<file path="src/rtl/inst_fetch_ctrl_pkg.sv">
// Shared types and constants for the instruction fetch controller.
package inst_fetch_ctrl_pkg;

  localparam int CPU_WIDTH           = 32;
  localparam int INST_MEM_ADDR_WIDTH = 10;

  localparam logic [CPU_WIDTH-1:0] PC_STEP    = 32'd4;
  localparam logic [CPU_WIDTH-1:0] ALIGN_MASK = {{(CPU_WIDTH-2){1'b1}}, 2'b00};

  typedef enum logic [1:0] {
    ST_BOOT  = 2'd0,
    ST_RUN   = 2'd1,
    ST_FLUSH = 2'd2
  } fetch_state_t;

  // Instructions are word aligned; the two low address bits are dropped.
  function automatic logic [CPU_WIDTH-1:0] align_pc(input logic [CPU_WIDTH-1:0] pc);
    return pc & ALIGN_MASK;
  endfunction

endpackage

</file>
<file path="src/rtl/inst_fetch_ctrl_fifo.sv">
// Synchronous fetch buffer: head is read combinationally from storage,
// push and pop may coincide even when full, flush empties it in one edge.
module fetch_fifo #(
  parameter int WIDTH = 64,
  parameter int DEPTH = 2
) (
  input  logic                     clk,
  input  logic                     rst_n,
  input  logic                     flush,
  input  logic                     push,
  input  logic                     pop,
  input  logic [WIDTH-1:0]         wdata,
  output logic [WIDTH-1:0]         rdata,
  output logic                     empty,
  output logic [$clog2(DEPTH):0]   count
);

  localparam int PW = $clog2(DEPTH);
  localparam logic [PW:0] ZERO = '0;

  logic [WIDTH-1:0] mem [DEPTH];
  logic [PW-1:0]    wr_ptr;
  logic [PW-1:0]    rd_ptr;

  // Pointer and occupancy bookkeeping; flush takes precedence over push/pop.
  always_ff @(posedge clk or negedge rst_n) begin
    if (!rst_n) begin
      wr_ptr <= '0;
      rd_ptr <= '0;
      count  <= '0;
    end else if (flush) begin
      wr_ptr <= '0;
      rd_ptr <= '0;
      count  <= '0;
    end else begin
      if (push) wr_ptr <= wr_ptr + 1'b1;
      if (pop)  rd_ptr <= rd_ptr + 1'b1;
      count <= count + {{PW{1'b0}}, push} - {{PW{1'b0}}, pop};
    end
  end

  // Storage carries data only, so it is left without reset.
  always_ff @(posedge clk) begin
    if (push && !flush) mem[wr_ptr] <= wdata;
  end

  assign rdata = mem[rd_ptr];
  assign empty = (count == ZERO);

endmodule

</file>
<file path="src/rtl/inst_fetch_ctrl.sv">
// Instruction fetch sequencer: issues sequential reads to a 1-cycle memory,
// tags each read with an epoch so redirects discard stale returns, and
// buffers returned words for decode behind a valid/ready handshake.
module inst_fetch_ctrl
  import inst_fetch_ctrl_pkg::*;
#(
  parameter logic [CPU_WIDTH-1:0] RESET_PC   = 32'h0000_0000,
  parameter int                   FIFO_DEPTH = 2
) (
  input  logic                 clk,
  input  logic                 rst_n,
  input  logic                 redirect_valid,
  input  logic [CPU_WIDTH-1:0] redirect_pc,
  output logic                 imem_req,
  output logic [CPU_WIDTH-1:0] imem_addr,
  input  logic [CPU_WIDTH-1:0] imem_rdata,
  output logic                 if_valid,
  output logic [CPU_WIDTH-1:0] if_pc,
  output logic [CPU_WIDTH-1:0] if_inst,
  input  logic                 id_ready
);

  localparam int          CW      = $clog2(FIFO_DEPTH);
  localparam logic [CW:0] DEPTH_V = (CW+1)'(FIFO_DEPTH);

  fetch_state_t         state;
  logic [CPU_WIDTH-1:0] fetch_pc;
  logic                 epoch;
  logic                 inflight;
  logic                 inflight_epoch;
  logic [CPU_WIDTH-1:0] inflight_pc;

  logic [CW:0]              count;
  logic [CW:0]              occupancy;
  logic                     empty;
  logic                     push;
  logic                     pop;
  logic                     issue;
  logic                     flush;
  logic [2*CPU_WIDTH-1:0]   head;

  // Issue/accept decisions. A redirect cycle neither issues nor counts a pop;
  // occupancy includes the word still in flight so the buffer never overflows.
  always_comb begin
    pop       = !empty && id_ready && !redirect_valid;
    occupancy = count + {{CW{1'b0}}, inflight} - {{CW{1'b0}}, pop};
    issue     = (state != ST_BOOT) && !redirect_valid && (occupancy < DEPTH_V);
    push      = inflight && (inflight_epoch == epoch);
    flush     = redirect_valid && (state != ST_BOOT);
  end

  // Control FSM with fetch PC and epoch; redirect outranks sequential advance.
  always_ff @(posedge clk or negedge rst_n) begin
    if (!rst_n) begin
      state    <= ST_BOOT;
      fetch_pc <= RESET_PC;
      epoch    <= 1'b0;
    end else begin
      case (state)
        ST_BOOT: begin
          state <= ST_RUN;
          if (redirect_valid) fetch_pc <= align_pc(redirect_pc);
        end
        default: begin
          if (redirect_valid) begin
            state    <= ST_FLUSH;
            epoch    <= ~epoch;
            fetch_pc <= align_pc(redirect_pc);
          end else begin
            state <= ST_RUN;
            if (issue) fetch_pc <= fetch_pc + PC_STEP;
          end
        end
      endcase
    end
  end

  // In-flight tracking: one outstanding read, tagged with the issuing epoch.
  always_ff @(posedge clk or negedge rst_n) begin
    if (!rst_n) begin
      inflight       <= 1'b0;
      inflight_epoch <= 1'b0;
    end else begin
      inflight <= issue;
      if (issue) inflight_epoch <= epoch;
    end
  end

  // PC of the outstanding read travels with its data into the buffer.
  always_ff @(posedge clk) begin
    if (issue) inflight_pc <= fetch_pc;
  end

  fetch_fifo #(
    .WIDTH (2*CPU_WIDTH),
    .DEPTH (FIFO_DEPTH)
  ) u_fifo (
    .clk   (clk),
    .rst_n (rst_n),
    .flush (flush),
    .push  (push),
    .pop   (pop),
    .wdata ({inflight_pc, imem_rdata}),
    .rdata (head),
    .empty (empty),
    .count (count)
  );

  assign imem_req  = issue;
  assign imem_addr = fetch_pc;
  assign if_valid  = !empty;
  assign if_pc     = empty ? '0 : head[2*CPU_WIDTH-1:CPU_WIDTH];
  assign if_inst   = empty ? '0 : head[CPU_WIDTH-1:0];

endmodule

</file>
<file path="config.mk">
export PLATFORM = ihp-sg13g2
export DESIGN_NAME = inst_fetch_ctrl
export DESIGN_NICKNAME = d
export VERILOG_FILES = /design/src/rtl/inst_fetch_ctrl_pkg.sv /design/src/rtl/inst_fetch_ctrl_fifo.sv /design/src/rtl/inst_fetch_ctrl.sv
export SDC_FILE = /design/constraint.sdc
export NUM_CORES = 1
export LEC_CHECK = 0
export BUFFER_PORTS_ARGS = -buffer_cell sg13g2_buf_2
export CELL_PAD_IN_SITES_DETAIL_PLACEMENT = 1
export CELL_PAD_IN_SITES_GLOBAL_PLACEMENT = 1
export CORE_MARGIN = 25
export CORE_UTILIZATION = 50
export CTS_BUF_LIST = sg13g2_buf_8 sg13g2_buf_16
export DETAILED_ROUTE_END_ITERATION = 16
export PLACE_DENSITY_LB_ADDON = 0.15
export SKIP_CTS_REPAIR_TIMING = 1
export SYNTH_ARGS = -nofsm -noshare
export SYNTH_HDL_FRONTEND = slang
export SYNTH_SLANG_ARGS = --single-unit
</file>
<file path="constraint.sdc">
create_clock -name clk -period 2.1 [get_ports clk]
set_clock_uncertainty 0.15 [all_clocks]
set_input_delay 0.315 -clock clk [delete_from_list [all_inputs] [get_ports clk]]
set_output_delay 0.315 -clock clk [all_outputs]
set_load 0.1 [all_outputs]
</file>
# --- Word-level counts from Yosys, hierarchy flattened ---
# Memory sizes are Yosys's and may differ from the RTL's.
# Index checks and enable logic that the tools add are counted.
word_totals:
  ff_bits: 73
  ram_bits: 128
  n_memories: 1
  in_bits: 68
  word_cells: 55
memory_table:
  columns: ["memory", "depth", "width", "rd", "rd_ports_with_merged_regs", "write_ports", "line", "rtl"]
  rows:
  - ["u_fifo.mem", 2, 64, 1, 0, 1, "inst_fetch_ctrl_fifo.sv:21", "logic [WIDTH-1:0] mem [DEPTH];"]
classes:
  addsub: 7
  reduce_logical: 18
  bitwise: 2
  magnitude_cmp: 1
  eq_ne: 2
  n_mux: 15
ops:
  columns: ["cell", "n"]
  rows:
  - ["two-way mux 32 bit", 6]
  - ["adder 32 x 3 -> 32 bit, second input constant", 1]
  - ["nonzero test 2 bit", 4]
  - ["logical AND 1 bit", 7]
  - ["two-way mux 1 bit", 6]
  - ["two-way mux 2 bit", 3]
  - ["adder 2 x 1 -> 2 bit", 2]
  - ["logical NOT 2 bit", 2]
  - ["AND reduction 2 bit", 2]
  - ["subtractor 2 x 1 -> 2 bit", 2]
  - ["logical NOT 1 bit", 3]
  - ["adder 1 bit, second input constant", 2]
  - ["less-than comparator 2 bit, second input constant", 1]
  - ["!= test 2 bit, second input constant", 1]
  - ["inverter 1 bit", 2]
  - ["equality test 1 bit", 1]

# --- Logic depth before layout (Yosys ltp) ---
# Gate-level depths: netlist of the first run.
logic_depth:
  word_depth: 10
  depth_mapped: 9

# --- Modules after synthesis ---
# From an unflattened synthesis of the first run, not the netlist that was laid out.
unflattened:
  cells_unflattened: 805
  area_unflattened_um2: 17890.7
modules_own_cells:
  columns: ["mod", "area_each_um2", "seq_area_each_um2", "cells_per_inst", "instances"]
  rows:
  - ["fetch_fifo", 10871.8, 6466.5, 365, 1]
  - ["inst_fetch_ctrl", 7018.9, 3184.3, 440, 1]

# --- Worst setup path before layout of the first run ---
# Ideal clock, no wire load.
synth_path:
  path_type: "register -> register"
  start: "register fetch_pc[2], in the netlist imem_addr[2]"
  end: "register fetch_pc[24], in the netlist imem_addr[24]"
  path_stages_with_launch: 10
  path_slack_ns: 0.265
  t_required_ns: 1.793
  t_arrival_ns: 1.528
  setup_ns: 0.157
  path_cell_list: "dfrbpq_1 buf_8 nand4_1 buf_4 nor4_2 buf_8 and3_1 buf_4 and3_1 a221oi_1"
synth_via:
  elab_chain_len: 4
synth_rtl:
  columns: ["element", "line", "rtl"]
  rows:
  - ["from (decl)", "inst_fetch_ctrl.sv:27", "logic [CPU_WIDTH-1:0] fetch_pc;"]
  - ["from (signal assigned)", "inst_fetch_ctrl.sv:62", "if (redirect_valid) fetch_pc <= align_pc(redirect_pc);"]
  - ["from (signal assigned)", "inst_fetch_ctrl.sv:68", "fetch_pc <= align_pc(redirect_pc);"]
  - ["from (signal assigned)", "inst_fetch_ctrl.sv:71", "if (issue) fetch_pc <= fetch_pc + PC_STEP;"]
  - ["adder 32 x 3 -> 32 bit", "inst_fetch_ctrl.sv:71", null]
  - ["two-way mux 32 bit", "inst_fetch_ctrl.sv:71", null]
  - ["two-way mux 32 bit", "inst_fetch_ctrl.sv:65", "if (redirect_valid) begin"]
  - ["two-way mux 32 bit", "inst_fetch_ctrl.sv:59", "case (state)"]
# No other way between the ends. The select of a mux whose other input is x is not followed.
# A chain may end at the register's enable or synchronous reset.

# --- Worst setup path in the final report of the first run ---
layout_path:
  start: "register u_fifo.rd_ptr"
  end: "output if_pc[26]"
layout_via:
  elab_chain_len: 2
layout_rtl:
  columns: ["element", "line", "rtl"]
  rows:
  - ["from (decl)", "inst_fetch_ctrl_fifo.sv:23", "logic [PW-1:0] rd_ptr;"]
  - ["from (signal assigned)", "inst_fetch_ctrl_fifo.sv:37", "if (pop) rd_ptr <= rd_ptr + 1'b1;"]
  - ["memory read (2 x 64 bit)", null, null]
  - ["two-way mux 32 bit", "inst_fetch_ctrl.sv:112", "assign if_pc = empty ? '0 : head[2*CPU_WIDTH-1:CPU_WIDTH];"]
  - ["to (decl)", "inst_fetch_ctrl.sv:18", "output logic [CPU_WIDTH-1:0] if_pc,"]
# No other way between the ends.

==> run metrics, run 1 <==
outcome=complete, but fails checks; violated checks=max-fanout violations; clock latency at the later pin of the worst-skew pair=380 ps; maximum clock frequency=510.4 MHz; syn avg cell area=19.39 um^2; switching share of power=0.3052; post-synth top area cell=dfrbpq_1; CP Capture Type=primary output; Synth cell types=33; Pint=0.01087 W; critical path launch point type=flop; ys flop type=dfrbpq_1; Sinks on Clock Net=193; max-fanout violation count=1; Reg2Reg Setup Slack=370 ps; io pins=166; Worst Hold Launch=redirect_pc[16]; kind of critical path=flop to primary output; Power Dens Cells=715.8 nW/um^2; #FFs+latches synth=193; logic gate share of total power=0.301; total die area=54,810 um^2; n_taps=0; via/cell ratio=5.567; Post-DP Area=19,690 um^2; register area share after synthesis=0.5578; Worst Hold Depth=3; Yosys warnings=1; GRT Total Usage=0.08777; most frequent cell after synthesis=dfrbpq_1; Worst-Margin Slew=346.7 ps; CTS clk-pin slew, worst paths=30 ps; maximum VDD drop=10.34 mV; vias in the first global route=7,817; WL/cell=28.59 um; Placer Congestion=0.5427; CP Max Fanout=8; Layout fillers=2,014; critical path required time=1630 ps; Final nets=1,377; die width=234.1 um; commonest cells in the netlist=dfrbpq_1 (193), mux2_1 (143), nand2_1 (96); placeable core area=33,270 um^2; Slew headroom=0.8617; Remaining DRCs=0; CTS Buf Count=49; Buffers on Ports=159; period utilisation layout=0.9330; synthesis-to-finish area growth=28.98%; Post-Syn Area=16,950 um^2; Initial Utilization=0.5095; ANT cells=0; RR Endpoint=imem_addr[24]; gate count after technology mapping=874; LEAKAGE=746.8 nW; Root Driver=buf_8; max cap viols=0; share of cells above drive strength 1=0.1804; Post-Route WL=37,400 um; row cnt=48; final instance area=21,860 um^2; clock network power share=0.217; antenna violations before repair=0; worst-case hold path end point=imem_addr[16]; Final Util=0.6571; largest net degree at the start of global routing=17; HP Class=primary input to flop; Tmin final=1959 ps; ANT nets after route=0; CTS tree=done; top post-synthesis cells by area=dfrbpq_1 (56%), mux2_1 (15%), nand2_1 (4.1%); crit path DAT=1490 ps; endpoints failing setup=0; net switching power=0.004777 W; Multi-input gate area=6613 um^2; R2R depth=5; total number of vias=7,282; top cell type's share of synthesized area=0.5578; worst reg2reg path startpoint=imem_addr[4]; grt total ovfl=0; Max Transition Viols Final=0; Final Hold Vio Count=0; DR pass1 iterations=4; Final HPWL DP=27,930 um; Reg power frac=0.482; # H-tree levels=5; CTS Buffer Depth=3; Reg area=9457 um^2; first-pass GRT wire length=55,480 um; Iter 0 DRT Violations=359; chip height=234.1 um
[cell usage in the layout, fill, tap and decap left out, types with 17 or more instances in the layout]
cell type	instances
tiehi	154
nor2_1	22
nand3_1	21
buf_16	17
buf_2	173
inv_1	20
nand2b_1	70
nand4_1	19
dlygate4sd3_1	40
buf_8	38
dfrbpq_1	192
buf_1	84
nand2_1	96
mux2_1	143
a22oi_1	24
o21ai_1	59
a21oi_1	68
[worst max-delay path: stages, from the launching register on]
cell and delay [ps]:
dfrbpq_2 250, buf_1 200, buf_1 210, nand2_1 110
a21oi_1 110, buf_2 240
[final cells by class]
class                      count  share of cell area
inverter                      20            0.005063
clock inverter                 1           0.0002490
sequential                   193              0.4326
tie                          158             0.05245
multi-input combinational    582              0.3025
timing repair buffer         305              0.1384
clock buffer                  49             0.06880
[registers in the layout, indices dropped and copies added (netlist names)]
name and cells:
imem_addr 30, u_fifo.mem 124, inflight_epoch 1, epoch 1, u_fifo.count 2, u_fifo.rd_ptr 1
inflight 1, state 2, u_fifo.wr_ptr 1, inflight_pc 30
[how the worst max path moves through the flow]
stage / startpoint / endpoint / depth (start not counted)
5_1_grt: u_fifo.rd_ptr / if_pc[26] / 5
3_3_place_gp: redirect_valid / u_fifo.mem[0][30] / 8
3_5_place_dp: redirect_valid / u_fifo.mem[0][36] / 8
4_1_cts: u_fifo.rd_ptr / if_inst[3] / 6
2_1_floorplan: imem_addr[2] / imem_addr[24] / 9
6_report: u_fifo.rd_ptr / if_pc[26] / 5
[logic make-up after synthesis]
logic type | synth area share
flops | 0.5578
mux | 0.1531
compound gates | 0.09490
buf+inv | 0.05138
simple gates | 0.1377
xor+xnor | 0.004282
other cells | 0.0008564
[power groups by stage]
stage | clock network (W) | registers (W) | logic, W
finish | 0.00339 | 0.00755 | 0.00471
global route | 0.00360 | 0.00768 | 0.00503
detailed placement | 0 | 0.00760 | 0.00464
global placement | 0 | 0.00754 | 0.00455
CTS | 0.00343 | 0.00757 | 0.00468
floorplan | 0 | 0.00766 | 0.00336
[through the flow]
step	setup WS, ps	instances	hold slack (ps)	TNS, ps	power, W
floorplan	265.1	1030	121.8	0	0.01101
global placement	232.1	1218	133.9	0	0.01210
detailed placement	197.3	1218	149.9	0	0.01224
CTS	-32.33	1268	-50.97	-32.33	0.01568
global route	-9.904	1308	5.702	-9.904	0.01630
finish	140.7	1308	15.71	0	0.01565
[layer usage]
metal   up-vias  routed length [um]  global-route usage
Metal1     3892                   -                   -
Metal2     3337               21000              0.2188
Metal3       53               16150              0.1405
Metal4        0                 249                   0
Metal5        -                   0                   0
(Power assumes the default switching activity.)
==> run 2: changes to the inputs <==
--- a/config.mk
+++ b/config.mk
@@ -13,6 +13,7 @@
 export CTS_BUF_LIST = sg13g2_buf_8 sg13g2_buf_16
 export DETAILED_ROUTE_END_ITERATION = 16
 export PLACE_DENSITY_LB_ADDON = 0.15
+export REMOVE_ABC_BUFFERS = 1
 export SKIP_CTS_REPAIR_TIMING = 1
 export SYNTH_ARGS = -nofsm -noshare
 export SYNTH_HDL_FRONTEND = slang
==> run metrics, run 2 (synthesis results as in run 1) <==
maximum VDD drop=14.83 mV (+43%); Placer Congestion=0.5497 (+1.3%); share of cells above drive strength 1=0.1783 (-0.002104); Final Hold Vio Count=0 (unchanged); Final HPWL DP=28,480 um (+2.0%); Tmin final=2000 ps (+40.35 ps); Power Dens Cells=715.4 nW/um^2 (about the same); total die area=54,810 um^2 (unchanged); row cnt=48 (unchanged); DR pass1 iterations=4 (unchanged); io pins=166 (unchanged); Final nets=1,370 (-0.51%); placeable core area=33,270 um^2 (unchanged); CP Capture Type=primary output; Max stage delay on crit path=270 ps (+20 ps); Initial Utilization=0.5095 (unchanged); grt total ovfl=0 (unchanged); ANT cells=0 (unchanged); Slew headroom=0.8424 (-0.01929); Sinks on Clock Net=193 (unchanged); Metal2 WL=20,750 um (-1.2%); CTS tree=done; endpoints failing setup=0 (unchanged); kind of critical path=flop to primary output; CTS Buf Count=49 (unchanged); commonest non-fill, non-tap cell in the layout=dfrbpq_1; CTS clk-pin slew, worst paths=30 ps (about the same); Metal3 wire length=16,590 um (+2.8%); Reg power frac=0.482 (about the same); Pint=0.01086 W (about the same); critical path launch point type=flop; outcome=complete, but fails checks; Setup Total Neg Slack=0 ps (unchanged); CP max-delay cell=dfrbpq_1; # H-tree levels=5 (unchanged); Root Driver=buf_8; worst reg2reg path startpoint=imem_addr[4]; CP Launch Point=u_fifo.count[0]; critical path required time=1630 ps (about the same); violated checks=max-fanout violations; synthesis-to-finish area growth=28.93% (about the same); CP cell instances=nor2_1 > buf_2 > buf_1 > buf_2 > a21oi_1 > buf_4; logic gate share of total power=0.301 (about the same); LEAKAGE=743.8 nW (-0.40%); clock latency at the later pin of the worst-skew pair=370 ps (about the same); most frequent cells in the layout=dfrbpq_1 (192), buf_2 (157), tiehi (154); CTS Buffer Depth=3 (unchanged); CP Max Fanout=8 (unchanged); post-place setup slack=195.5 ps (-1.755 ps); WL/cell=29.02 um (+1.5%); Buffers on Ports=159 (unchanged); total number of vias=7,322 (+0.55%); max cap viols=0 (unchanged); chip height=234.1 um (unchanged); largest register by flop count=u_fifo.mem; crit path DAT=1530 ps (+40 ps); Iter 0 DRT Violations=323 (-10%); Max Transition Viols Final=0 (unchanged); antenna violations before repair=0 (unchanged); Layout fillers=2,026 (+0.60%); GRT Total Usage=0.08788 (+0.0001054); die width=234.1 um (unchanged); largest net degree at the start of global routing=17 (unchanged); net switching power=0.004770 W (-0.14%); # placed instances=1,212 (-0.49%); Post-Route WL=37,760 um (+0.98%); Buf/Inv on CP=4 (+1); max-fanout violation count=1 (unchanged); n_taps=0 (unchanged); switching share of power=0.3051 (about the same); Metal4 WL=401 um (+61%); max FFs per register=124 (unchanged); Remaining DRCs=0 (unchanged); ANT nets after route=0 (unchanged); Worst-Margin Slew=395.1 ps (+48.38 ps); clock network power share=0.217 (about the same); maximum clock frequency=500.1 MHz (-2.0%); CP dominant cell by count=buf_2; Final Non-Filler Cells=1,301 (-0.54%); first-pass GRT wire length=55,530 um (about the same); vias in the first global route=7,800 (-0.22%); HP Class=primary input to flop; via/cell ratio=5.628 (+1.1%); Worst Setup Slack, final=100.3 ps (-40.35 ps); crit-path leading delay family=buffers and inverters; Worst Hold Launch=redirect_pc[12]; period utilisation layout=0.9522 (+0.01921); Power Total=0.01563 W (about the same)
[run 2: cell count changes in the layout (fill, tap and decap cells not counted)]
cell	before	now
buf_8	38	37
buf_4	2	16
buf_2	173	157
nor2_2	2	1
dlygate4sd3_1	40	39
nor2_1	22	23
buf_1	84	81
[run 2: worst min-delay path: stages]
cell and delay [ps]:
buf_2 60, a22oi_1 80, o21ai_1 60
[run 2: routing by layer]
layer   track usage  up-vias  part of all wire
Metal5            0        -           0.00040
Metal2       0.2174     3363              0.55
Metal1            -     3882                 -
Metal3       0.1419       75              0.44
Metal4            0        2             0.011
[run 2: metrics by stage]
stage	area, um^2	hold WS, ps	utilization
floorplan	17320	121.8	-
global placement	19610	134.7	0.5894
detailed placement	19610	139.7	0.5894
CTS	21120	-57.57	0.6348
global route	21850	1.821	0.6569
finish	21850	30.92	0.6569
[run 2: area by class of cell]
class | count | area [um^2] | share of cell area
Clock buffer | 49 | 1504 | 0.06883
Clock inverter | 1 | 5.443 | 0.0002491
Inverter | 20 | 110.7 | 0.005064
Multi-Input combinational cell | 582 | 6610 | 0.3024
Sequential cell | 193 | 9457 | 0.4327
Tie cell | 158 | 1147 | 0.05247
Timing Repair Buffer | 298 | 3021 | 0.1382
[run 2: power groups by stage]
stage	registers (W)	clock network, W	logic [W]
2_1_floorplan	0.00772	0	0.00339
3_3_place_gp	0.00753	0	0.00450
3_5_place_dp	0.00759	0	0.00458
4_1_cts	0.00755	0.00342	0.00462
5_1_grt	0.00767	0.00358	0.00503
6_report	0.00754	0.00339	0.00470
[run 2: path summary, 6_finish.rpt]
kind,to,slack [ps],cells after the start
max in group asynchronous,imem_addr[30],1170,3
worst max-delay path,if_inst[23],100,6
worst min register to register,inflight_pc[5],150,2
worst max register to register,imem_addr[28],240,7
worst min-delay path,imem_addr[12],30,3
min in group asynchronous,imem_addr[6],50,1
